This run uses the ASAP7 PDK with modified .lib files. The gates' delay, capacitance and power values were changed, so the results differ from those of the original ASAP7. The other PDK files (.lef, .gds, wire RC) are unchanged.

$ cat config.mk
export PLATFORM = asap7
export DESIGN_NAME = noc_traffic_gen
export DESIGN_NICKNAME = d
export VERILOG_FILES = /design/src/rtl/noc_traffic_gen.sv
export SDC_FILE = /design/constraint.sdc
export NUM_CORES = 1
export LEC_CHECK = 0
export ABC_AREA = 1
export BC_NLDM_LIB_FILES = /design/modified/asap7sc7p5t_AO_RVT_FF_nldm_211120.lib /design/modified/asap7sc7p5t_INVBUF_RVT_FF_nldm_220122.lib /design/modified/asap7sc7p5t_OA_RVT_FF_nldm_211120.lib /design/modified/asap7sc7p5t_SIMPLE_RVT_FF_nldm_211120.lib /design/modified/asap7sc7p5t_SEQ_RVT_FF_nldm_220123.lib
export BUFFER_PORTS_ARGS = -buffer_cell BUFx2_ASAP7_75t_R
export CAP_MARGIN = 40
export CORE_ASPECT_RATIO = 0.6
export CORE_MARGIN = 1.2
export CORE_UTILIZATION = 54
export CORNER = BC
export DETAILED_ROUTE_END_ITERATION = 12
export PLACE_DENSITY = 0.73
export SLEW_MARGIN = 20
export SYNTH_ARGS = -nofsm -noshare
export SYNTH_HDL_FRONTEND = slang
export SYNTH_SLANG_ARGS = --single-unit
$ cat constraint.sdc
# times in ps, capacitances in fF
create_clock -name clk -period 1124 [get_ports clk]
set_clock_uncertainty 5 [all_clocks]
set_input_delay 56.2 -clock clk [delete_from_list [all_inputs] [get_ports clk]]
set_output_delay 56.2 -clock clk [all_outputs]
set_load 10 [all_outputs]
$ cat src/rtl/noc_traffic_gen.sv
// Flit traffic generator for one local port of an XY-routed mesh: builds head/body/tail
// packets at a programmed rate and drains them through a FIFO under stop_out backpressure.
module noc_traffic_gen #(
    parameter int unsigned WORD_WIDTH  = 32,
    parameter int unsigned MESH_X      = 4,
    parameter int unsigned MESH_Y      = 4,
    parameter int unsigned COORD_W     = 3,
    parameter int unsigned NODE_ID     = 0,
    parameter int unsigned PKT_LEN     = 3,
    parameter int unsigned NUM_PKTS    = 200,
    parameter int unsigned RATE_CYCLES = 1000,
    parameter int unsigned FIFO_DEPTH  = 8,
    parameter int unsigned SLACK       = 2,
    parameter logic [15:0] SEED        = 16'hACE1
) (
    input  logic                                clk,
    input  logic                                reset,
    input  logic                                enable,
    input  logic                                dst_mode,
    input  logic [$clog2(MESH_X*MESH_Y)-1:0]    fixed_dst,
    input  logic                                stop_out,
    output logic [WORD_WIDTH-1:0]               DataIn,
    output logic                                DataVoidIn,
    output logic [15:0]                         pkt_cnt,
    output logic                                Finish
);

    localparam int unsigned Nodes  = MESH_X * MESH_Y;
    localparam int unsigned NodeW  = $clog2(Nodes);
    localparam int unsigned AddrW  = $clog2(FIFO_DEPTH);
    localparam int unsigned CntW   = (RATE_CYCLES > 1) ? $clog2(RATE_CYCLES) : 1;
    localparam int unsigned SlackW = $clog2(SLACK + 2);
    localparam int unsigned BodyW  = $clog2(PKT_LEN);
    localparam int unsigned PayW   = WORD_WIDTH - 2;
    localparam logic [COORD_W-1:0] SrcX = COORD_W'(NODE_ID % MESH_X);
    localparam logic [COORD_W-1:0] SrcY = COORD_W'(NODE_ID / MESH_X);

    typedef enum logic [2:0] {StIdle, StPend, StHead, StBody, StTail} state_e;

    state_e                state_q, state_d;
    logic [15:0]           lfsr_q, lfsr_d;
    logic [CntW-1:0]       count_q, count_d, slot_q, slot_d, slot_now;
    logic [BodyW-1:0]      body_q, body_d;
    logic [15:0]           pkt_cnt_q, pkt_cnt_d;
    logic [SlackW-1:0]     slack_q, slack_d;
    logic [AddrW-1:0]      wr_ptr_q, wr_ptr_d, rd_ptr_q, rd_ptr_d;
    logic [AddrW:0]        fill_q, fill_d;
    logic [WORD_WIDTH-1:0] data_q, data_d;
    logic                  void_q, void_d;
    logic                  finish_q, finish_d;
    logic [WORD_WIDTH-1:0] mem_q [FIFO_DEPTH];

    logic                  wr_en, pop;
    logic [WORD_WIDTH-1:0] wr_data;
    logic [15:0]           rnd_c;
    logic [NodeW-1:0]      dst_node;
    logic [COORD_W-1:0]    dst_x, dst_y;
    logic [4:0]            dirs;
    logic [PayW-1:0]       head_pay, lfsr_pay;

    always_comb begin
        // Random mode never targets its own node: bump to the next index instead.
        rnd_c = lfsr_q % 16'(Nodes);
        if (rnd_c == 16'(NODE_ID)) begin
            rnd_c = (rnd_c + 16'd1) % 16'(Nodes);
        end
        dst_node = dst_mode ? fixed_dst : NodeW'(rnd_c);
        dst_x    = COORD_W'(32'(dst_node) % MESH_X);
        dst_y    = COORD_W'(32'(dst_node) / MESH_X);
        dirs[3]  = dst_x > SrcX;
        dirs[2]  = dst_x < SrcX;
        dirs[1]  = (dst_y > SrcY) && (dst_x == SrcX);
        dirs[0]  = (dst_y < SrcY) && (dst_x == SrcX);
        dirs[4]  = (dst_y == SrcY) && (dst_x == SrcX);
        head_pay = '0;
        head_pay[PayW-1 -: 4*COORD_W] = {SrcY, SrcX, dst_y, dst_x};
        head_pay[4:0] = dirs;
        lfsr_pay = PayW'(lfsr_q);
    end

    always_comb begin
        state_d   = state_q;
        body_d    = body_q;
        pkt_cnt_d = pkt_cnt_q;
        wr_en     = 1'b0;
        wr_data   = '0;
        // A fresh slot is drawn at count 0 and is immediately eligible.
        slot_now  = (count_q == '0) ? CntW'(32'(lfsr_q) % RATE_CYCLES) : slot_q;
        slot_d    = slot_now;
        count_d   = (count_q == CntW'(RATE_CYCLES - 1)) ? '0 : count_q + CntW'(1);

        unique case (state_q)
            StIdle: begin
                if (count_q == slot_now && enable && pkt_cnt_q < 16'(NUM_PKTS)) begin
                    state_d = StPend;
                end
            end
            StPend: begin
                if (fill_q <= (AddrW+1)'(FIFO_DEPTH - PKT_LEN)) begin
                    state_d = StHead;
                end
            end
            StHead: begin
                wr_en   = 1'b1;
                wr_data = {2'b10, head_pay};
                body_d  = '0;
                state_d = (PKT_LEN > 2) ? StBody : StTail;
            end
            StBody: begin
                wr_en   = 1'b1;
                wr_data = {2'b00, lfsr_pay};
                body_d  = body_q + BodyW'(1);
                if (32'(body_q) + 3 == PKT_LEN) begin
                    state_d = StTail;
                end
            end
            StTail: begin
                wr_en     = 1'b1;
                wr_data   = {2'b01, lfsr_pay};
                pkt_cnt_d = pkt_cnt_q + 16'd1;
                state_d   = StIdle;
            end
            default: state_d = StIdle;
        endcase

        lfsr_d = (wr_en || count_q == '0)
               ? ({1'b0, lfsr_q[15:1]} ^ (lfsr_q[0] ? 16'hB400 : 16'h0000)) : lfsr_q;
    end

    always_comb begin
        pop     = (fill_q != '0) && (slack_q != '0);
        slack_d = slack_q;
        if (stop_out && pop) begin
            slack_d = slack_q - SlackW'(1);
        end else if (!stop_out && slack_q < SlackW'(SLACK)) begin
            slack_d = slack_q + SlackW'(1);
        end
        wr_ptr_d = wr_ptr_q + AddrW'(wr_en);
        rd_ptr_d = rd_ptr_q + AddrW'(pop);
        fill_d   = fill_q + (AddrW+1)'(wr_en) - (AddrW+1)'(pop);
        data_d   = pop ? mem_q[rd_ptr_q] : '0;
        void_d   = !pop;
        finish_d = finish_q || (pkt_cnt_q == 16'(NUM_PKTS) && fill_q == '0 && void_d);
    end

    always_ff @(posedge clk) begin
        if (reset) begin
            state_q   <= StIdle;
            lfsr_q    <= SEED;
            count_q   <= '0;
            slot_q    <= '0;
            body_q    <= '0;
            pkt_cnt_q <= '0;
            slack_q   <= SlackW'(SLACK);
            wr_ptr_q  <= '0;
            rd_ptr_q  <= '0;
            fill_q    <= '0;
            data_q    <= '0;
            void_q    <= 1'b1;
            finish_q  <= 1'b0;
        end else begin
            state_q   <= state_d;
            lfsr_q    <= lfsr_d;
            count_q   <= count_d;
            slot_q    <= slot_d;
            body_q    <= body_d;
            pkt_cnt_q <= pkt_cnt_d;
            slack_q   <= slack_d;
            wr_ptr_q  <= wr_ptr_d;
            rd_ptr_q  <= rd_ptr_d;
            fill_q    <= fill_d;
            data_q    <= data_d;
            void_q    <= void_d;
            finish_q  <= finish_d;
        end
    end

    always_ff @(posedge clk) begin
        if (wr_en) begin
            mem_q[wr_ptr_q] <= wr_data;
        end
    end

    assign DataIn     = data_q;
    assign DataVoidIn = void_q;
    assign pkt_cnt    = pkt_cnt_q;
    assign Finish     = finish_q;

endmodule
$ cat asap7_excerpts/config.mk
# Some lines of asap7/config.mk
# The design's config.mk overrides what is set with ?=.
export DONT_USE_CELLS          = *x1p*_ASAP7* *xp*_ASAP7*
export DONT_USE_CELLS          += SDF* ICG*
export IO_PLACER_H             ?= M4
export IO_PLACER_V             ?= M5
export MIN_ROUTING_LAYER       ?= M2
export MIN_CLK_ROUTING_LAYER   ?= M4
export MAX_ROUTING_LAYER       ?= M7
$ cat asap7_excerpts/tech.lef
# Some lines of asap7/lef/asap7_tech_1x_201209.lef
LAYER M1
  TYPE ROUTING ;
  DIRECTION VERTICAL ;
  PITCH 0.036 ;
  WIDTH 0.018 ;
END M1
LAYER M2
  TYPE ROUTING ;
  DIRECTION HORIZONTAL ;
  WIDTH 0.018 ;
  PITCH 0.045 0.036 ;
END M2
LAYER M3
  TYPE ROUTING ;
  DIRECTION VERTICAL ;
  PITCH 0.036 ;
  WIDTH 0.018 ;
END M3
LAYER M4
  TYPE ROUTING ;
  DIRECTION HORIZONTAL ;
  PITCH 0.048 ;
  WIDTH 0.024 ;
END M4
LAYER M5
  TYPE ROUTING ;
  DIRECTION VERTICAL ;
  PITCH 0.048 ;
  WIDTH 0.024 ;
END M5
LAYER M6
  TYPE ROUTING ;
  DIRECTION HORIZONTAL ;
  PITCH 0.064 ;
  WIDTH 0.032 ;
END M6
LAYER M7
  TYPE ROUTING ;
  DIRECTION VERTICAL ;
  PITCH 0.064 ;
  WIDTH 0.032 ;
  TYPE ROUTING ;
  DIRECTION VERTICAL ;
END M7
# Some lines of asap7/lef/asap7sc7p5t_28_R_1x_220121a.lef
SITE asap7sc7p5t
  CLASS CORE ;
  SIZE 0.054 BY 0.270 ;
END asap7sc7p5t
$ cat asap7_excerpts/setRC.tcl
# Some lines of asap7/setRC.tcl
# Resistance in kohm and capacitance in fF, per um of wire. Final timing uses extracted values instead.
set_layer_rc -layer M2 -resistance 4.62311E-02 -capacitance 1.84542E-01
set_layer_rc -layer M3 -resistance 3.63251E-02 -capacitance 1.53955E-01
set_layer_rc -layer M4 -resistance 2.03083E-02 -capacitance 1.89434E-01
set_layer_rc -layer M5 -resistance 1.93005E-02 -capacitance 1.71593E-01
set_layer_rc -layer M6 -resistance 1.18619E-02 -capacitance 1.76146E-01
set_layer_rc -layer M7 -resistance 1.25311E-02 -capacitance 1.47030E-01
set_wire_rc -signal -resistance 3.23151E-02 -capacitance 1.73323E-01
set_wire_rc -clock -resistance 5.13971E-02 -capacitance 1.44549E-01
$ cat asap7_excerpts/modified/cells.lib
/* Modified .lib (not the original ASAP7 values) */
/* An excerpt, not the whole library; the values are the modified ones that the flow read. It holds,
   for a selection of cell families, the type with the most total area after synthesis (run 1). Some
   cells of the worst setup path after synthesis (run 1) are included. Some of that path's arcs have
   their delay table, with only the index points near the path's slews and loads. The other tables
   are samples, cut to their first index points. All files have the units and conditions of the
   first. Other cells, attributes and tables are omitted. */
/* /design/modified/asap7sc7p5t_AO_RVT_FF_nldm_211120.lib (modified) */
library (asap7sc7p5t_AO_RVT_FF_nldm_211120) {
  delay_model : table_lookup;
  capacitive_load_unit (1,ff);
  leakage_power_unit : "1pW";
  time_unit : "1ps";
  voltage_unit : "1V";
  input_threshold_pct_fall : 50;
  input_threshold_pct_rise : 50;
  nom_voltage : 0.77;
  output_threshold_pct_fall : 50;
  output_threshold_pct_rise : 50;
  slew_lower_threshold_pct_fall : 10;
  slew_lower_threshold_pct_rise : 10;
  slew_upper_threshold_pct_fall : 90;
  slew_upper_threshold_pct_rise : 90;
  lu_table_template (delay_template_7x7_x1) {
    variable_1 : input_net_transition;
    variable_2 : total_output_net_capacitance;
  }
  power_lut_template (power_template_7x7_x1) {
    variable_1 : input_transition_time;
    variable_2 : total_output_net_capacitance;
  }
  cell (AO21x1_ASAP7_75t_R) {
    area : 0.08748;
    leakage_power () {
      value : 59.0509;
    }
    pin (Y) {
      direction : output;
      function : "(A1 * A2) + (B)";
      internal_power () {
        related_pin : "B";
        when : "(!A1 * !A2)";
        rise_power (power_template_7x7_x1) {
          index_1 ("5, 10, 20");
          index_2 ("0.72, 1.44, 2.88");
          values ( \
            "0.14823, 0.155203, 0.161251", \
            "0.141113, 0.146851, 0.15311", \
            "0.136945, 0.142147, 0.148757" \
          );
        }
      }
    }
    pin (A1) {
      direction : input;
      capacitance : 0.669609;
    }
    pin (A2) {
      direction : input;
      capacitance : 0.684907;
    }
    pin (B) {
      direction : input;
      capacitance : 0.68522;
    }
  }
  cell (AOI21x1_ASAP7_75t_R) {
    area : 0.11664;
    pin (Y) {
      direction : output;
      function : "(!A1 * !B) + (!A2 * !B)";
      timing () {
        related_pin : "A2";
        timing_sense : negative_unate;
        timing_type : combinational;
        cell_fall (delay_template_7x7_x1) {
          index_1 ("5, 10, 20");
          index_2 ("2.88, 5.76");
          values ( \
            "12.8574, 19.9619", \
            "14.0869, 21.1909", \
            "16.3687, 23.6987" \
          );
        }
      }
    }
    pin (A1) {
      direction : input;
      capacitance : 1.33897;
    }
    pin (A2) {
      direction : input;
      capacitance : 1.17695;
    }
    pin (B) {
      direction : input;
      capacitance : 1.34095;
    }
  }
}
/* /design/modified/asap7sc7p5t_INVBUF_RVT_FF_nldm_220122.lib (modified) */
library (asap7sc7p5t_INVBUF_RVT_FF_nldm_211120) {
  lu_table_template (delay_template_7x7_x1) {
    variable_1 : input_net_transition;
    variable_2 : total_output_net_capacitance;
  }
  cell (BUFx2_ASAP7_75t_R) {
    area : 0.0729;
    leakage_power () {
      value : 120.9;
    }
    pin (Y) {
      direction : output;
      function : "A";
      timing () {
        related_pin : "A";
        timing_sense : positive_unate;
        timing_type : combinational;
        cell_rise (delay_template_7x7_x1) {
          index_1 ("5, 10");
          index_2 ("1.44, 2.88, 5.76");
          values ( \
            "18.4795, 21.81, 27.7155", \
            "20.7, 24.0219, 29.9311" \
          );
        }
      }
    }
    pin (A) {
      direction : input;
      capacitance : 0.507797;
    }
  }
  cell (INVx1_ASAP7_75t_R) {
    area : 0.04374;
    leakage_power () {
      value : 38.8133;
    }
    pin (Y) {
      direction : output;
      function : "!A";
    }
    pin (A) {
      direction : input;
      capacitance : 0.704227;
    }
  }
  cell (INVx2_ASAP7_75t_R) {
    area : 0.05832;
    pin (Y) {
      direction : output;
      function : "!A";
      timing () {
        related_pin : "A";
        timing_sense : negative_unate;
        timing_type : combinational;
        cell_fall (delay_template_7x7_x1) {
          index_1 ("10, 20, 40");
          index_2 ("1.44, 2.88");
          values ( \
            "6.76257, 9.31731", \
            "8.50369, 11.9132", \
            "10.6719, 15.2796" \
          );
        }
      }
    }
    pin (A) {
      direction : input;
      capacitance : 1.36006;
    }
  }
}
/* /design/modified/asap7sc7p5t_OA_RVT_FF_nldm_211120.lib (modified) */
library (asap7sc7p5t_OA_RVT_FF_nldm_211120) {
  lu_table_template (delay_template_7x7_x1) {
    variable_1 : input_net_transition;
    variable_2 : total_output_net_capacitance;
  }
  cell (OA21x2_ASAP7_75t_R) {
    area : 0.10206;
    leakage_power () {
      value : 118.393;
    }
    pin (Y) {
      direction : output;
      function : "(A1 * B) + (A2 * B)";
      timing () {
        related_pin : "A1";
        timing_sense : positive_unate;
        timing_type : combinational;
        cell_rise (delay_template_7x7_x1) {
          index_1 ("5, 10, 20");
          index_2 ("1.44, 2.88, 5.76");
          values ( \
            "29.6666, 34.4666, 42.6886", \
            "32.4386, 37.2398, 45.4554", \
            "37.7534, 42.5051, 50.704" \
          );
        }
      }
    }
    pin (A1) {
      direction : input;
      capacitance : 0.680193;
    }
    pin (A2) {
      direction : input;
      capacitance : 0.713339;
    }
    pin (B) {
      direction : input;
      capacitance : 0.699953;
    }
  }
}
/* /design/modified/asap7sc7p5t_SIMPLE_RVT_FF_nldm_211120.lib (modified) */
library (asap7sc7p5t_SIMPLE_RVT_FF_nldm_250407) {
  lu_table_template (delay_template_7x7) {
    variable_1 : input_net_transition;
    variable_2 : total_output_net_capacitance;
  }
  power_lut_template (power_template_7x7) {
    variable_1 : input_transition_time;
    variable_2 : total_output_net_capacitance;
  }
  cell (AND2x2_ASAP7_75t_R) {
    area : 0.08748;
    cell_leakage_power : 89.5617;
    leakage_power () {
      value : 89.5617;
    }
    pin (Y) {
      direction : output;
      function : "(A * B)";
    }
    pin (A) {
      direction : input;
      capacitance : 0.701253;
    }
    pin (B) {
      direction : input;
      capacitance : 0.715494;
    }
  }
  cell (AND3x2_ASAP7_75t_R) {
    area : 0.10206;
    pin (Y) {
      direction : output;
      function : "(A * B * C)";
      timing () {
        related_pin : "A";
        timing_sense : positive_unate;
        timing_type : combinational;
        cell_rise (delay_template_7x7) {
          index_1 ("20, 40, 80");
          index_2 ("1.44, 2.88");
          values ( \
            "27.2056, 30.5246", \
            "32.2522, 35.6317", \
            "39.2569, 42.6455" \
          );
        }
      }
    }
    pin (A) {
      direction : input;
      capacitance : 0.811116;
    }
    pin (B) {
      direction : input;
      capacitance : 0.759295;
    }
    pin (C) {
      direction : input;
      capacitance : 0.800442;
    }
  }
  cell (FAx1_ASAP7_75t_R) {
    area : 0.20412;
    cell_leakage_power : 209.419;
    leakage_power () {
      value : 209.419;
    }
    pin (CON) {
      direction : output;
      function : "(!A * !B) + (!A * !CI) + (!B * !CI)";
      timing () {
        related_pin : "A";
        timing_sense : negative_unate;
        timing_type : combinational;
        cell_rise (delay_template_7x7) {
          index_1 ("5, 10");
          index_2 ("0.72, 1.44");
          values ( \
            "19.5241, 24.7781", \
            "21.4066, 26.6783" \
          );
        }
      }
    }
    pin (SN) {
      direction : output;
      function : "(A * B * !CI) + (A * !B * CI) + (!A * B * CI) + (!A * !B * !CI)";
    }
    pin (A) {
      direction : input;
      capacitance : 2.4315;
    }
    pin (B) {
      direction : input;
      capacitance : 2.66796;
    }
    pin (CI) {
      direction : input;
      capacitance : 1.96504;
    }
  }
  cell (NAND2x1_ASAP7_75t_R) {
    area : 0.08748;
    cell_leakage_power : 91.2785;
    leakage_power () {
      value : 91.2785;
    }
    pin (Y) {
      direction : output;
      function : "(!A) + (!B)";
    }
    pin (A) {
      direction : input;
      capacitance : 1.0574;
    }
    pin (B) {
      direction : input;
      capacitance : 1.05894;
    }
  }
  cell (NAND2x2_ASAP7_75t_R) {
    area : 0.1458;
    pin (Y) {
      direction : output;
      function : "(!A) + (!B)";
      timing () {
        related_pin : "B";
        timing_sense : negative_unate;
        timing_type : combinational;
        cell_rise (delay_template_7x7) {
          index_1 ("10, 20, 40");
          index_2 ("1.44, 2.88, 5.76, 11.52");
          values ( \
            "9.42833, 11.9499, 16.7213, 25.987", \
            "12.1027, 15.4281, 20.7274, 30.0237", \
            "16.0301, 20.3526, 27.3085, 38.2044" \
          );
        }
      }
    }
    pin (A) {
      direction : input;
      capacitance : 2.05711;
    }
    pin (B) {
      direction : input;
      capacitance : 2.17732;
    }
  }
  cell (NOR2x1_ASAP7_75t_R) {
    area : 0.08748;
    cell_leakage_power : 40.8269;
    leakage_power () {
      value : 40.8269;
    }
    pin (Y) {
      direction : output;
      function : "(!A * !B)";
      internal_power () {
        related_pin : "B";
        rise_power (power_template_7x7) {
          index_1 ("5, 10");
          index_2 ("0.72, 1.44");
          values ( \
            "0.611916, 0.626057", \
            "0.596193, 0.607921" \
          );
        }
      }
    }
    pin (A) {
      direction : input;
      capacitance : 1.37269;
    }
    pin (B) {
      direction : input;
      capacitance : 1.39128;
    }
  }
  cell (NOR2x2_ASAP7_75t_R) {
    area : 0.1458;
    pin (Y) {
      direction : output;
      function : "(!A * !B)";
      timing () {
        related_pin : "A";
        timing_sense : negative_unate;
        timing_type : combinational;
        cell_fall (delay_template_7x7) {
          index_1 ("40, 80");
          index_2 ("2.88, 5.76");
          values ( \
            "20.5064, 26.6292", \
            "26.6591, 34.716" \
          );
        }
      }
    }
    pin (A) {
      direction : input;
      capacitance : 2.65647;
    }
    pin (B) {
      direction : input;
      capacitance : 2.80549;
    }
  }
  cell (OR2x2_ASAP7_75t_R) {
    area : 0.08748;
    pin (Y) {
      direction : output;
      function : "(A) + (B)";
      timing () {
        related_pin : "B";
        timing_sense : positive_unate;
        timing_type : combinational;
        cell_rise (delay_template_7x7) {
          index_1 ("40, 80");
          index_2 ("1.44, 2.88, 5.76");
          values ( \
            "23.8515, 26.4982, 31.1342", \
            "29.4472, 32.2192, 36.9336" \
          );
        }
      }
    }
    pin (A) {
      direction : input;
      capacitance : 0.643013;
    }
    pin (B) {
      direction : input;
      capacitance : 0.640687;
    }
  }
  cell (OR4x1_ASAP7_75t_R) {
    area : 0.10206;
    cell_leakage_power : 75.802;
    leakage_power () {
      value : 75.802;
    }
    pin (Y) {
      direction : output;
      function : "(A) + (B) + (C) + (D)";
    }
    pin (A) {
      direction : input;
      capacitance : 0.735762;
    }
    pin (B) {
      direction : input;
      capacitance : 0.687282;
    }
    pin (C) {
      direction : input;
      capacitance : 0.685814;
    }
    pin (D) {
      direction : input;
      capacitance : 0.706096;
    }
  }
  cell (TIELOx1_ASAP7_75t_R) {
    area : 0.04374;
    cell_leakage_power : 1.06099;
    leakage_power () {
      value : 1.06099;
    }
    pin (L) {
      direction : output;
      function : "0";
    }
  }
  cell (XOR2x2_ASAP7_75t_R) {
    area : 0.16038;
    cell_leakage_power : 129.33;
    leakage_power () {
      value : 129.33;
    }
    pin (Y) {
      direction : output;
      function : "(A * !B) + (!A * B)";
      timing () {
        related_pin : "A";
        timing_sense : non_unate;
        timing_type : combinational;
        cell_rise (delay_template_7x7) {
          index_1 ("20, 40");
          index_2 ("1.44, 2.88, 5.76");
          values ( \
            "30.0346, 32.9048, 37.7809", \
            "34.2136, 37.0611, 41.9247" \
          );
        }
      }
    }
    pin (A) {
      direction : input;
      capacitance : 1.21491;
    }
    pin (B) {
      direction : input;
      capacitance : 1.31972;
    }
  }
}
/* /design/modified/asap7sc7p5t_SEQ_RVT_FF_nldm_220123.lib (modified) */
library (asap7sc7p5t_SEQ_RVT_FF_nldm_220123) {
  lu_table_template (delay_template_7x7) {
    variable_1 : input_net_transition;
    variable_2 : total_output_net_capacitance;
  }
  power_lut_template (passive_power_template_7x1) {
    variable_1 : input_transition_time;
  }
  cell (DFFHQNx1_ASAP7_75t_R) {
    area : 0.2916;
    leakage_power () {
      value : 126.586;
    }
    pin (QN) {
      direction : output;
      function : "IQN";
      timing () {
        related_pin : "CLK";
        timing_sense : non_unate;
        timing_type : rising_edge;
        cell_fall (delay_template_7x7) {
          index_1 ("5, 10");
          index_2 ("1.44, 2.88, 5.76");
          values ( \
            "57.9782, 67.3361, 81.6893", \
            "60.4537, 69.8139, 84.1655" \
          );
        }
      }
    }
    pin (CLK) {
      direction : input;
      capacitance : 0.657733;
      internal_power () {
        when : "(!D * !QN)";
        fall_power (passive_power_template_7x1) {
          index_1 ("5, 10, 20");
          values ( \
            "0.773734, 0.767489, 0.76193" \
          );
        }
      }
    }
    pin (D) {
      direction : input;
      capacitance : 0.782901;
    }
    ff (IQN,IQNN) {
      clocked_on : "CLK";
      next_state : "!D";
    }
  }
}
Results with the modified .lib:
# Use of the excerpt's cells after synthesis (run 1)
synth_cell_usage:
  columns: ["cell", "n", "total_area_um2"]
  rows:
  - ["DFFHQNx1", 269, 78.440]
  - ["AO21x1", 412, 36.042]
  - ["NOR2x1", 248, 21.695]
  - ["AOI21x1", 80, 9.331]
  - ["NAND2x1", 97, 8.486]
  - ["BUFx2", 99, 7.217]
  - ["INVx1", 139, 6.080]
  - ["XOR2x2", 35, 5.613]
  - ["AND2x2", 60, 5.249]
  - ["OA21x2", 49, 5.001]
  - ["NAND2x2", 11, 1.604]
  - ["OR4x1", 10, 1.021]
  - ["NOR2x2", 5, 0.729]
  - ["OR2x2", 4, 0.350]
  - ["INVx2", 5, 0.292]
  - ["FAx1", 1, 0.204]
  - ["AND3x2", 1, 0.102]
  - ["TIELOx1", 1, 0.044]
  - ["types not in the excerpt (20)", 85, 11.314]
  - ["all cells", 1611, 198.813]

# Worst setup path after synthesis (run 1), arc by arc
# No wires, ideal clock.
synth_path_start:
  kind: "flip-flop to flip-flop"
  launch_clk_at_ps: 0.0
synth_path_arcs:
  columns: ["cell", "arc", "edges", "input_slew_ps", "load_fF", "arc_delay_ps"]
  rows:
  - ["DFFHQNx1", "CLK to QN", "rise to fall", 0.0, 4.41, 72.5]
  - ["NAND2x1", "A to Y", "fall to rise", 51.7, 2.06, 28.7]
  - ["NAND2x2", "A to Y", "rise to fall", 32.3, 4.16, 14.7]
  - ["NOR2x2", "B to Y", "fall to rise", 18.6, 6.42, 20.7]
  - ["XOR2x2", "A to Y", "rise to rise", 29.4, 3.89, 36.6]
  - ["AOI21x1", "A2 to Y", "rise to fall", 18.3, 3.35, 17.2]
  - ["AOI21x1", "A2 to Y", "fall to rise", 31.0, 5.93, 33.3]
  - ["NAND2x1", "B to Y", "rise to fall", 50.9, 2.36, 19.7]
  - ["AOI21x1", "A1 to Y", "fall to rise", 26.6, 5.14, 28.8]
  - ["NOR2x2", "A to Y", "rise to fall", 46.4, 4.74, 25.6]
  - ["NAND3x2", "A to Y", "fall to rise", 29.6, 9.83, 32.5]
  - ["NAND2x2", "B to Y", "rise to fall", 48.2, 7.01, 24.2]
  - ["[14 not listed]", null, null, null, null, null]
  - ["XOR2x2", "A to Y", "rise to fall", 49.6, 3.39, 37.2]
  - ["NAND2x2", "B to Y", "fall to rise", 15.6, 5.75, 18.9]
  - ["INVx2", "A to Y", "rise to fall", 39.8, 1.05, 9.4]
  - ["AOI211x1", "B to Y", "fall to rise", 12.2, 5.60, 36.5]
  - ["OR2x2", "B to Y", "rise to rise", 66.9, 1.32, 27.4]
  - ["AOI21x1", "A1 to Y", "rise to fall", 10.3, 2.60, 14.4]
  - ["XOR2x2", "A to Y", "fall to rise", 23.1, 1.35, 30.5]
  - ["NAND3x1", "B to Y", "rise to fall", 9.9, 1.39, 10.6]
  - ["NOR2x1", "B to Y", "fall to rise", 14.4, 1.06, 11.3]
  - ["NAND2x1", "B to Y", "rise to fall", 14.5, 2.19, 12.7]
  - ["AOI21x1", "A2 to Y", "fall to rise", 17.1, 1.87, 16.4]
  - ["AND3x2", "A to Y", "rise to rise", 21.6, 0.78, 26.1]
synth_capture:
  arrival_ps: 950.4
  required_ps: 1094.0
  setup_slack_ps: 143.6

Results with the modified .lib:
==> results of run 1 <==
## critical path, delay by kind of cell, from the launching register on
kind,cells,cell delay (ps)
AND/OR/NAND/NOR,23,487
buffers and inverters,3,37
XOR/XNOR,3,123
flip-flops,1,96
AO/OA/AOI/OAI,11,285
## sequential cells by signal (all words and copies together), names as in the netlist
| name | count |
|---|---|
| wr_ptr_q | 3 |
| lfsr_q | 16 |
| pkt_cnt | 16 |
| state_q | 3 |
| count_q | 10 |
| slack_q | 2 |
| rd_ptr_q | 3 |
| Finish | 1 |
| DataVoidIn | 1 |
| DataIn | 22 |
| mem_q | 176 |
| slot_q | 10 |
| fill_q | 4 |
| body_q | 2 |
## routing by layer
metal  global-route usage [%]  vias to the layer above
M4                       2.16                       76
M6                          0                        0
M2                       26.5                     7105
M5                       1.18                        0
M7                          0                        -
M1                          -                     5217
M3                       17.9                      722
## power groups by stage
stage | logic (uW) | clock network, uW | registers [uW]
5_1_grt | 887 | 320 | 470
3_5_place_dp | 850 | 0 | 484
6_report | 853 | 308 | 468
4_1_cts | 852 | 309 | 468
3_3_place_gp | 836 | 0 | 484
2_1_floorplan | 776 | 0 | 471
## cells by family after synthesis
kind of cell / after synthesis / share of synthesized area, %
AOI/OAI and AO/OA: 558 / 26.6
and+or+nand+nor: 492 / 23.3
DFF: 269 / 39.5
buffers and inverters: 251 / 7.36
xor gates and xnor gates: 39 / 3.15
adders and majority gates: 1 / 0.103
other: 1 / 0.0220
## area by class of cell
type	instances	area [um^2]	area share (%)
multi-input cells	1090	106	50.6
flip-flops and latches	269	78.5	37.6
repair buffers	71	8.43	4.03
inverters	145	6.53	3.12
clock buffers	17	5.02	2.40
well taps	108	3.15	1.51
clock inverters	12	1.27	0.606
tie cells	10	0.437	0.209
## synth_stat cells, drive strengths merged
cell and number:
BUF 106, AOI22 3, AO31 1, NOR3 4
AO32 1, OR3 2, NOR2 253, XOR2 36
TIELO 1, AND2 60, AND4 2, NAND2 108
DFFHQN 269, OA21 49, OR4 10, OAI21 5
AOI221 1, OR2 4, INV 145, AOI211 3
NAND3 18, AOI21 80, OA211 3, XNOR2 3
AND3 27, OR5 3, AND5 1, AO21 412
FA 1
## per-stage QoR
| step | cell area [um^2] | cells |
|---|---|---|
| 6_report | 209 | 1722 |
| 5_1_grt | 209 | 1722 |
| 4_1_cts | 206 | 1711 |
| 3_5_place_dp | 199 | 1680 |
| 3_3_place_gp | 199 | 1678 |
| 2_1_floorplan | 199 | 1620 |
## timing repair
action / 4_1_cts / 5_1_grt
setup buffers: 0 / 0
hold endpoints to repair: 1 / 0
hold buffers: 2 / 0
gates resized for setup: 0 / 4
setup endpoints to repair: 0 / 2
## how the worst max path moves through the flow
stage                             from                      end  slack (ps)  depth (start not counted)
2_1_floorplan   lfsr_q[9]$_SDFFE_PP0P_  state_q[2]$_SDFFE_PP0P_         144                         37
3_3_place_gp   lfsr_q[12]$_SDFFE_PP0P_  state_q[2]$_SDFFE_PP0P_          76                         40
3_5_place_dp   lfsr_q[12]$_SDFFE_PP0P_  state_q[2]$_SDFFE_PP0P_          49                         39
4_1_cts        lfsr_q[12]$_SDFFE_PP0P_  state_q[1]$_SDFFE_PP0P_          44                         40
5_1_grt        lfsr_q[12]$_SDFFE_PP0P_  state_q[1]$_SDFFE_PP0P_           7                         41
6_report       lfsr_q[12]$_SDFFE_PP0P_  state_q[1]$_SDFFE_PP0P_          52                         40
==> impl_metrics.tcl, run 1 <==
set metrics [dict create \
    status "finished, final reports clean" \
    drive_gt1_share_pct 18.2 \
    dieHeight_um 17.3 \
    slowest_stage "DFFHQNx2" \
    setup_violations 0 \
    numCtsBuffers 17 \
    hold_slack_ps 5.53 \
    synthesis.area_um2 199 \
    grt_max_degree 47 \
    hold_start "reset" \
    power_density_nw_per_um2 7790 \
    rrSetupSlack_ps 52 \
    antenna_cells 0 \
    finalWorstSetupSlack_ps 51.9 \
    synth_seq_cells 269 \
    yosysSeqAreaShare_pct 39.5 \
    worstSetupPathType "register to register" \
    core_area_um2 360 \
    vias 13120 \
    root_buffer "BUFx8" \
    gp_congestion 0.571 \
    fp-row-count 54 \
    ys_top_cells_by_area "DFFHQNx1 39%, AO21x1 18%, NOR2x1 11%, AOI21x1 4.7%, NAND2x1 4.3%" \
    drcViolationCount 0 \
    p_leak_uw 0.127 \
    cp_max_fo 7 \
    fin_crit_sh_pct 95.4 \
    initial_core_util_pct 55.3 \
    wl_per_cell_um 2.25 \
    synth.distinct_cells 38 \
    syn_inst 1611 \
    layout.nets 1614 \
    p_comb_share_pct 52.4 \
    power_frac_seq_pct 28.7 \
    cp_common_cell "AOI21x1" \
    max_slew_margin_pct 30.8 \
    drt_wl_total_mm 3.88 \
    wl_m4_um 381 \
    die_area_um2 469 \
    rr_worst_depth 40 \
    highest_layer "M5" \
    groute.usage.overall_pct 9.77 \
    slew_violations 0 \
    drt-m2-wl_mm 1.71 \
    die_w_um 27.2 \
    utilization_pct 58.1 \
    p_total_uw 1630 \
    synth_warnings 1 \
    yosysTopAreaCell "DFFHQNx1" \
    fmax_ghz 0.933 \
    wl_m3_mm 1.72 \
    cts_sinks 269 \
    cts_max_level 1 \
    portBuffers 48 \
    final_cell_mix "412 x AO21x1, 263 x DFFHQNx1, 247 x NOR2x1" \
    required_ps 1192 \
    drt_iter0_drc 306 \
    insertion_delay_ps 95 \
    synth.avg_cell_area_um2 0.123 \
    setup.worst_path.end_class "register" \
    syn2layout_area_growth_pct 5.20 \
    hp-class "primary input to register" \
    setup_tns_ps 0 \
    arrival_ps 1140 \
    grt_pass1_wl_mm 6.08 \
    cap_violations 0 \
    cts_buffer_depth 3 \
    rsz0062_at_grt "false" \
    cts_tree "built" \
    intPower_uw 978 \
    fin_crit_ps 1072 \
    worst_pin_slew_ps 221 \
    cpPeakStageDelay_ps 96 \
    grt_pass1_vias 11725 \
    final_common_cell "AO21x1" \
    dp_slack_ps 48.7 \
    worstReg2RegEnd "state_q[1]$_SDFFE_PP0P_" \
    hold_violations 0 \
    dp_hpwl_mm 2.54 \
    switching_share_pct 39.9 \
    num-fill-cells 1818 \
    ant_nets 0 \
    ir_drop_mv 3.08 \
    whs_endpoint "count_q[0]$_SDFF_PP0_" \
    path_clk_slew_ps 22 \
    power_frac_clock_pct 18.9 \
    start_kind "register" \
    drt_first_pass_iters 4 \
    min_path_cells 3 \
    viasPerCell 7.62 \
    grt-ovfl-total 0 \
    regToRegStartpoint "lfsr_q[12]$_SDFFE_PP0P_" \
    io_pins 59 \
    power.switching_uw 650 \
    yosys.area.top_type_share_pct 39.5 \
]
Note: power is estimated with default switching activity, not from simulation.
==> run 2, diff against run 1 <==
--- a/config.mk
+++ b/config.mk
@@ -10,8 +10,8 @@
 export BUFFER_PORTS_ARGS = -buffer_cell BUFx2_ASAP7_75t_R
 export CAP_MARGIN = 40
-export CORE_ASPECT_RATIO = 0.6
 export CORE_MARGIN = 1.2
 export CORE_UTILIZATION = 54
 export CORNER = BC
+export CTS_BUF_LIST = BUFx16f_ASAP7_75t_R
 export DETAILED_ROUTE_END_ITERATION = 12
 export PLACE_DENSITY = 0.73
==> constraint.sdc (replaced) <==
# times in ps, capacitances in fF
create_clock -name clk -period 1124 [get_ports clk]
set_clock_uncertainty 5 [all_clocks]
set_input_delay 0 -clock clk [delete_from_list [all_inputs] [get_ports clk]]
set_output_delay 0 -clock clk [all_outputs]
set_load 10 [all_outputs]
Results with the modified .lib:
==> run 2 against run 1 <==
  * Hold slack worse by 3.7 ps
  * Highest routed layer unchanged
  * Non-clock buffer count up 12
  * Sequential share of layout area down 0.53 points
  * Setup slack worse by 5.8 ps
  * Critical endpoint unchanged
  * Largest power group unchanged
  * Cell count up 2.7%
  * Maximum frequency down 0.54%
  * Via count down 1.9%
  * Power up 1.7%
  * Final area up 1.4%
==> impl_metrics.tcl, run 2 (synthesis gave the netlist of run 1 again) <==
set metrics [dict create \
    worst_pin_slew_ps 220 \
    ir_drop_mv 2.60 \
    final_cell_mix "412 x AO21x1, 266 x DFFHQNx1, 247 x NOR2x1" \
    grt_max_degree 52 \
    fin_crit_ps 1078 \
    setup_tns_ps 0 \
    cts_sinks 269 \
    setup_violations 0 \
    drt_first_pass_iters 4 \
    slew_violations 0 \
    status "finished, final reports clean" \
    initial_core_util_pct 55.0 \
    num-fill-cells 1884 \
    worstSetupPathType "register to register" \
    final_common_cell "AO21x1" \
    io_pins 59 \
    groute.usage.overall_pct 9.29 \
    drcViolationCount 0 \
    gp_congestion 0.565 \
    wl_per_cell_um 2.05 \
    rrSetupSlack_ps 46 \
    cap_violations 0 \
    hp-class "primary input to register" \
    p_leak_uw 0.130 \
    largest-register "mem_q" \
    grt_pass1_vias 11753 \
    power_density_nw_per_um2 7810 \
    rsz0062_at_grt "false" \
    dieHeight_um 21.6 \
    setup.worst_path.end_class "register" \
    ant_nets 0 \
    slowest_stage "DFFHQNx1" \
    cpPeakStageDelay_ps 102 \
    root_buffer "BUFx16f" \
    layout.nets 1627 \
    max_slew_margin_pct 31.4 \
    fin_crit_sh_pct 95.9 \
    grt_pass1_wl_mm 5.77 \
    drive_gt1_share_pct 18.8 \
    regToRegStartpoint "lfsr_q[15]$_SDFFE_PP1P_" \
    antenna_cells 0 \
    multi_input_area_um2 106 \
    insertion_delay_ps 82 \
    worstReg2RegEnd "state_q[1]$_SDFFE_PP0P_" \
    cts_buffer_depth 3 \
    die_area_um2 466 \
    grt-ovfl-total 0 \
    syn2layout_area_growth_pct 6.66 \
    cts_max_level 1 \
    core_area_um2 361 \
    utilization_pct 58.7 \
    die_w_um 21.6 \
    hold_start "enable" \
    cp_common_cell "NAND2x1" \
    path_clk_slew_ps 20 \
    largest_reg_flops 176 \
    arrival_ps 1134 \
    hold_slack_ps 1.82 \
    whs_endpoint "state_q[0]$_SDFFE_PP0P_" \
    drt_iter0_drc 228 \
    start_kind "register" \
    vias 12866 \
    cts_tree "built" \
    viasPerCell 7.27 \
    numCtsBuffers 18 \
    fmax_ghz 0.928 \
    fp-row-count 70 \
    ff_latch_area_um2 78.5 \
    required_ps 1180 \
    rr_worst_depth 39 \
    portBuffers 48 \
    cp_max_fo 7 \
    drt_wl_total_mm 3.63 \
    hold_violations 0 \
    min_path_cells 9 \
    dp_hpwl_mm 2.29 \
]
-- run 2: cell count changes in the layout (fill, tap and decap cells not counted), sizes merged --
cell     change
BUF         +14
CKINVDC      -1
INV          +2
-- run 2: how the worst max path moves through the flow --
stage                                 start                 endpoint  slack, ps  cells after the start
floorplan            lfsr_q[9]$_SDFFE_PP0P_  state_q[2]$_SDFFE_PP0P_        144                     37
global placement    lfsr_q[12]$_SDFFE_PP0P_  state_q[2]$_SDFFE_PP0P_         78                     38
detailed placement  lfsr_q[12]$_SDFFE_PP0P_  state_q[2]$_SDFFE_PP0P_         52                     40
CTS                 lfsr_q[12]$_SDFFE_PP0P_  state_q[1]$_SDFFE_PP0P_         50                     41
global route        lfsr_q[15]$_SDFFE_PP1P_  state_q[1]$_SDFFE_PP0P_          1                     41
finish              lfsr_q[15]$_SDFFE_PP1P_  state_q[1]$_SDFFE_PP0P_         46                     39
-- run 2: metrics by stage --
stage                     cell area (um^2)  total power (uW)  worst slack (ps)  instances
after CTS                              208              1660              49.7       1757
after global placement                 200              1320              78.2       1710
final                                  212              1660              46.1       1769
after detailed placement               200              1320              51.6       1712
after global routing                   212              1700              1.14       1769
after floorplan                        199              1250               144       1620
-- run 2: metal layers --
layer | GRT usage, % | routed length (um) | vias up
M7 | 0 | 0 | -
M4 | 1.42 | 279 | 63
M3 | 19.1 | 1770 | 541
M6 | 0 | 0 | 0
M2 | 23.1 | 1520 | 7018
M5 | 1.33 | 61 | 0
M1 | - | - | 5244
-- run 2: area by class of cell --
type                            instances  area share, %
Clock buffer                           19           2.87
Inverter                              145           3.08
Tap cell                              140           1.93
Clock inverter                         13          0.619
Tie cell                               10          0.206
Sequential cell                       269           37.0
Multi-Input combinational cell       1090           49.9
Timing Repair Buffer                   83           4.39
-- run 2: timing repair --
action                     in CTS  in global routing
gates resized for setup         0                  1
setup endpoints to repair       0                  2
hold buffers                   13                  0
hold endpoints to repair       39                  0
setup buffers                   0                  0
-- run 2: worst max-delay path, delay by kind of cell (launching register included) --
kind / cells / cell delay, ps
AO/OA/AOI/OAI: 10 / 263
XOR/XNOR: 4 / 150
buffers and inverters: 3 / 31
flip-flops: 1 / 102
AND/OR/NAND/NOR: 22 / 491
-- run 2: report_power, final --
group | total, uW | internal [uW] | switching [uW]
combinational | 835 | 374 | 460
sequential | 470 | 441 | 29.7
clock | 350 | 191 | 160
total | 1660 | 1010 | 650
==> run 3, diff against run 2 <==
--- a/config.mk
+++ b/config.mk
@@ -15,4 +15,5 @@
 export CTS_BUF_LIST = BUFx16f_ASAP7_75t_R
 export DETAILED_ROUTE_END_ITERATION = 12
+export MAX_ROUTING_LAYER = M5
 export PLACE_DENSITY = 0.73
 export SLEW_MARGIN = 20
==> constraint.sdc (replaced) <==
# times in ps, capacitances in fF
create_clock -name clk -period 1124 [get_ports clk]
set_clock_uncertainty 5 [all_clocks]
set_input_delay 224.8 -clock clk [delete_from_list [all_inputs] [get_ports clk]]
set_output_delay 224.8 -clock clk [all_outputs]
set_load 10 [all_outputs]
Results with the modified .lib:
==> run 3 against run 2 <==
  * Sequential cell count unchanged
  * Sequential power hardly changed
  * Power shrank 0.49%
  * Setup slack gained 8.0 ps
  * Global-route usage grew 2.8 points
==> impl_metrics.tcl, run 3 (synthesis gave the netlist of run 1 again) <==
set metrics [dict create \
    status "finished, final reports clean" \
    stdcell_count 1755 \
    cts_buffer_depth 3 \
    layout.nets 1614 \
    drt_iter0_drc 311 \
    power_density_nw_per_um2 7830 \
    dpl.cell_count 1713 \
    antenna_cells 0 \
    drt_first_pass_iters 3 \
    drt_wl_total_mm 3.63 \
    grt_pass1_wl_mm 5.77 \
    fmax_ghz 0.935 \
    grt_pass1_vias 11719 \
    die_area_um2 466 \
    cpPeakStageDelay_ps 105 \
    setup_violations 0 \
    path_clk_slew_ps 19 \
    worstSetupPathType "register to register" \
    worstReg2RegEnd "state_q[1]$_SDFFE_PP0P_" \
    ir_drop_mv 2.62 \
    root_buffer "BUFx16f" \
    cts_max_level 1 \
    start_kind "register" \
    cts_hold_buffers 0 \
    fp-row-count 70 \
    setup_tns_ps 0 \
    drt-m2-wl_mm 1.51 \
    dp_hpwl_mm 2.30 \
    max_slew_margin_pct 31.3 \
    die_w_um 21.6 \
    cp_max_fo 7 \
    intPower_uw 1000 \
    cp-endpoint "state_q[1]$_SDFFE_PP0P_" \
    worst_pin_slew_ps 220 \
    rsz0062_at_grt "false" \
    largest-register "mem_q" \
    min_path_cells 2 \
    dpl_cell_area_um2 200 \
    numCtsBuffers 18 \
    grt_use_m3_pct 19.5 \
    cts_setup_buffers 0 \
    dieHeight_um 21.6 \
    ant_nets 0 \
    initial_core_util_pct 55.0 \
    drcViolationCount 0 \
    power_frac_clock_pct 20.8 \
    setup.worst_path.end_class "register" \
    final_cell_mix "412 x AO21x1, 267 x DFFHQNx1, 247 x NOR2x1" \
    p_leak_uw 0.129 \
    required_ps 1178 \
    grt-ovfl-total 0 \
    largest_reg_flops 176 \
    portBuffers 48 \
    fin_crit_ps 1070 \
    cap_violations 0 \
    power_frac_seq_pct 28.6 \
    power.switching_uw 647 \
    rrSetupSlack_ps 54 \
    final_common_cell "AO21x1" \
    rr_worst_depth 41 \
    drive_gt1_share_pct 18.0 \
    cts_tree "built" \
    use_m4_pct 1.34 \
    hold_slack_ps 63.1 \
    core_area_um2 361 \
    groute.usage.overall_pct 12.1 \
    cp-startpoint "lfsr_q[12]$_SDFFE_PP0P_" \
    io_pins 59 \
    viasPerCell 7.24 \
    switching_share_pct 39.2 \
    hold_violations 0 \
    gp_congestion 0.627 \
    wl_per_cell_um 2.07 \
    design_area_um2 211 \
    wl_m4_um 281 \
    p_total_uw 1650 \
    grt_max_degree 52 \
    slowest_stage "DFFHQNx1" \
    arrival_ps 1124 \
    regToRegStartpoint "lfsr_q[12]$_SDFFE_PP0P_" \
    vias 12713 \
    slew_violations 0 \
    syn2layout_area_growth_pct 5.89 \
    p_comb_share_pct 50.6 \
    hp-class "register to register" \
    grt.busiest_layer "M2" \
    cts_sinks 269 \
    wl_m3_mm 1.76 \
    use_m2_pct 22.8 \
    fin_crit_sh_pct 95.2 \
    cts_resized 0 \
    num-fill-cells 1882 \
    insertion_delay_ps 81 \
]
[run 3: cell types whose count changed in the layout (fill, tap and decap cells not counted), moves of 2 or more]
| cell | before | now |
|---|---|---|
| INVx3 | 6 | 3 |
| INVx6 | 0 | 2 |
| INVx2 | 12 | 14 |
| BUFx2 | 61 | 48 |
| INVx4 | 5 | 2 |
[run 3: worst min-delay path by stage]
stage	from	to
3_3_place_gp	mem_q[7][4]$_DFFE_PP_	mem_q[7][4]$_DFFE_PP_
5_1_grt	mem_q[2][4]$_DFFE_PP_	mem_q[2][4]$_DFFE_PP_
2_1_floorplan	mem_q[6][1]$_DFFE_PP_	mem_q[6][1]$_DFFE_PP_
6_report	mem_q[4][1]$_DFFE_PP_	mem_q[4][1]$_DFFE_PP_
3_5_place_dp	mem_q[6][4]$_DFFE_PP_	mem_q[6][4]$_DFFE_PP_
4_1_cts	mem_q[6][4]$_DFFE_PP_	mem_q[6][4]$_DFFE_PP_
[run 3: final cells by class]
class                   instances  area, um^2  area share, %
multi-input cells            1090         106           50.2
clock buffers                  19        6.09           2.89
inverters                     145        6.53           3.10
clock inverters                12       0.919          0.436
flip-flops and latches        269        78.5           37.3
well taps                     140        4.08           1.94
tie cells                      10       0.437          0.208
repair buffers                 70        8.19           3.89
[run 3: metrics by stage]
| stage | utilization, % | setup slack (ps) |
|---|---|---|
| after floorplan | - | 144 |
| after global placement | 55.2 | 76.9 |
| after detailed placement | 55.4 | 57.4 |
| after CTS | 57.3 | 57.9 |
| after global routing | 58.3 | 10.7 |
| final | 58.3 | 54.1 |
[run 3: routing by layer]
| layer | vias to the layer above | part of all wire, % |
|---|---|---|
| M1 | 5218 | - |
| M2 | 6935 | 42 |
| M3 | 496 | 49 |
| M4 | 64 | 7.7 |
| M5 | 0 | 1.8 |
| M6 | 0 | 0 |
| M7 | - | 0 |
[run 3: critical path: cells and delay by family (launching register included)]
kind | cells | cell delay (ps)
compound gates | 10 | 240
xor+xnor | 3 | 120
buf+inv | 3 | 37
flops | 1 | 105
simple gates | 25 | 531
[run 3: power groups by stage]
stage	clock network (uW)	logic (uW)	registers, uW
3_5_place_dp	0	832	486
2_1_floorplan	0	776	471
4_1_cts	345	835	471
3_3_place_gp	0	828	486
6_report	343	834	471
5_1_grt	355	866	472
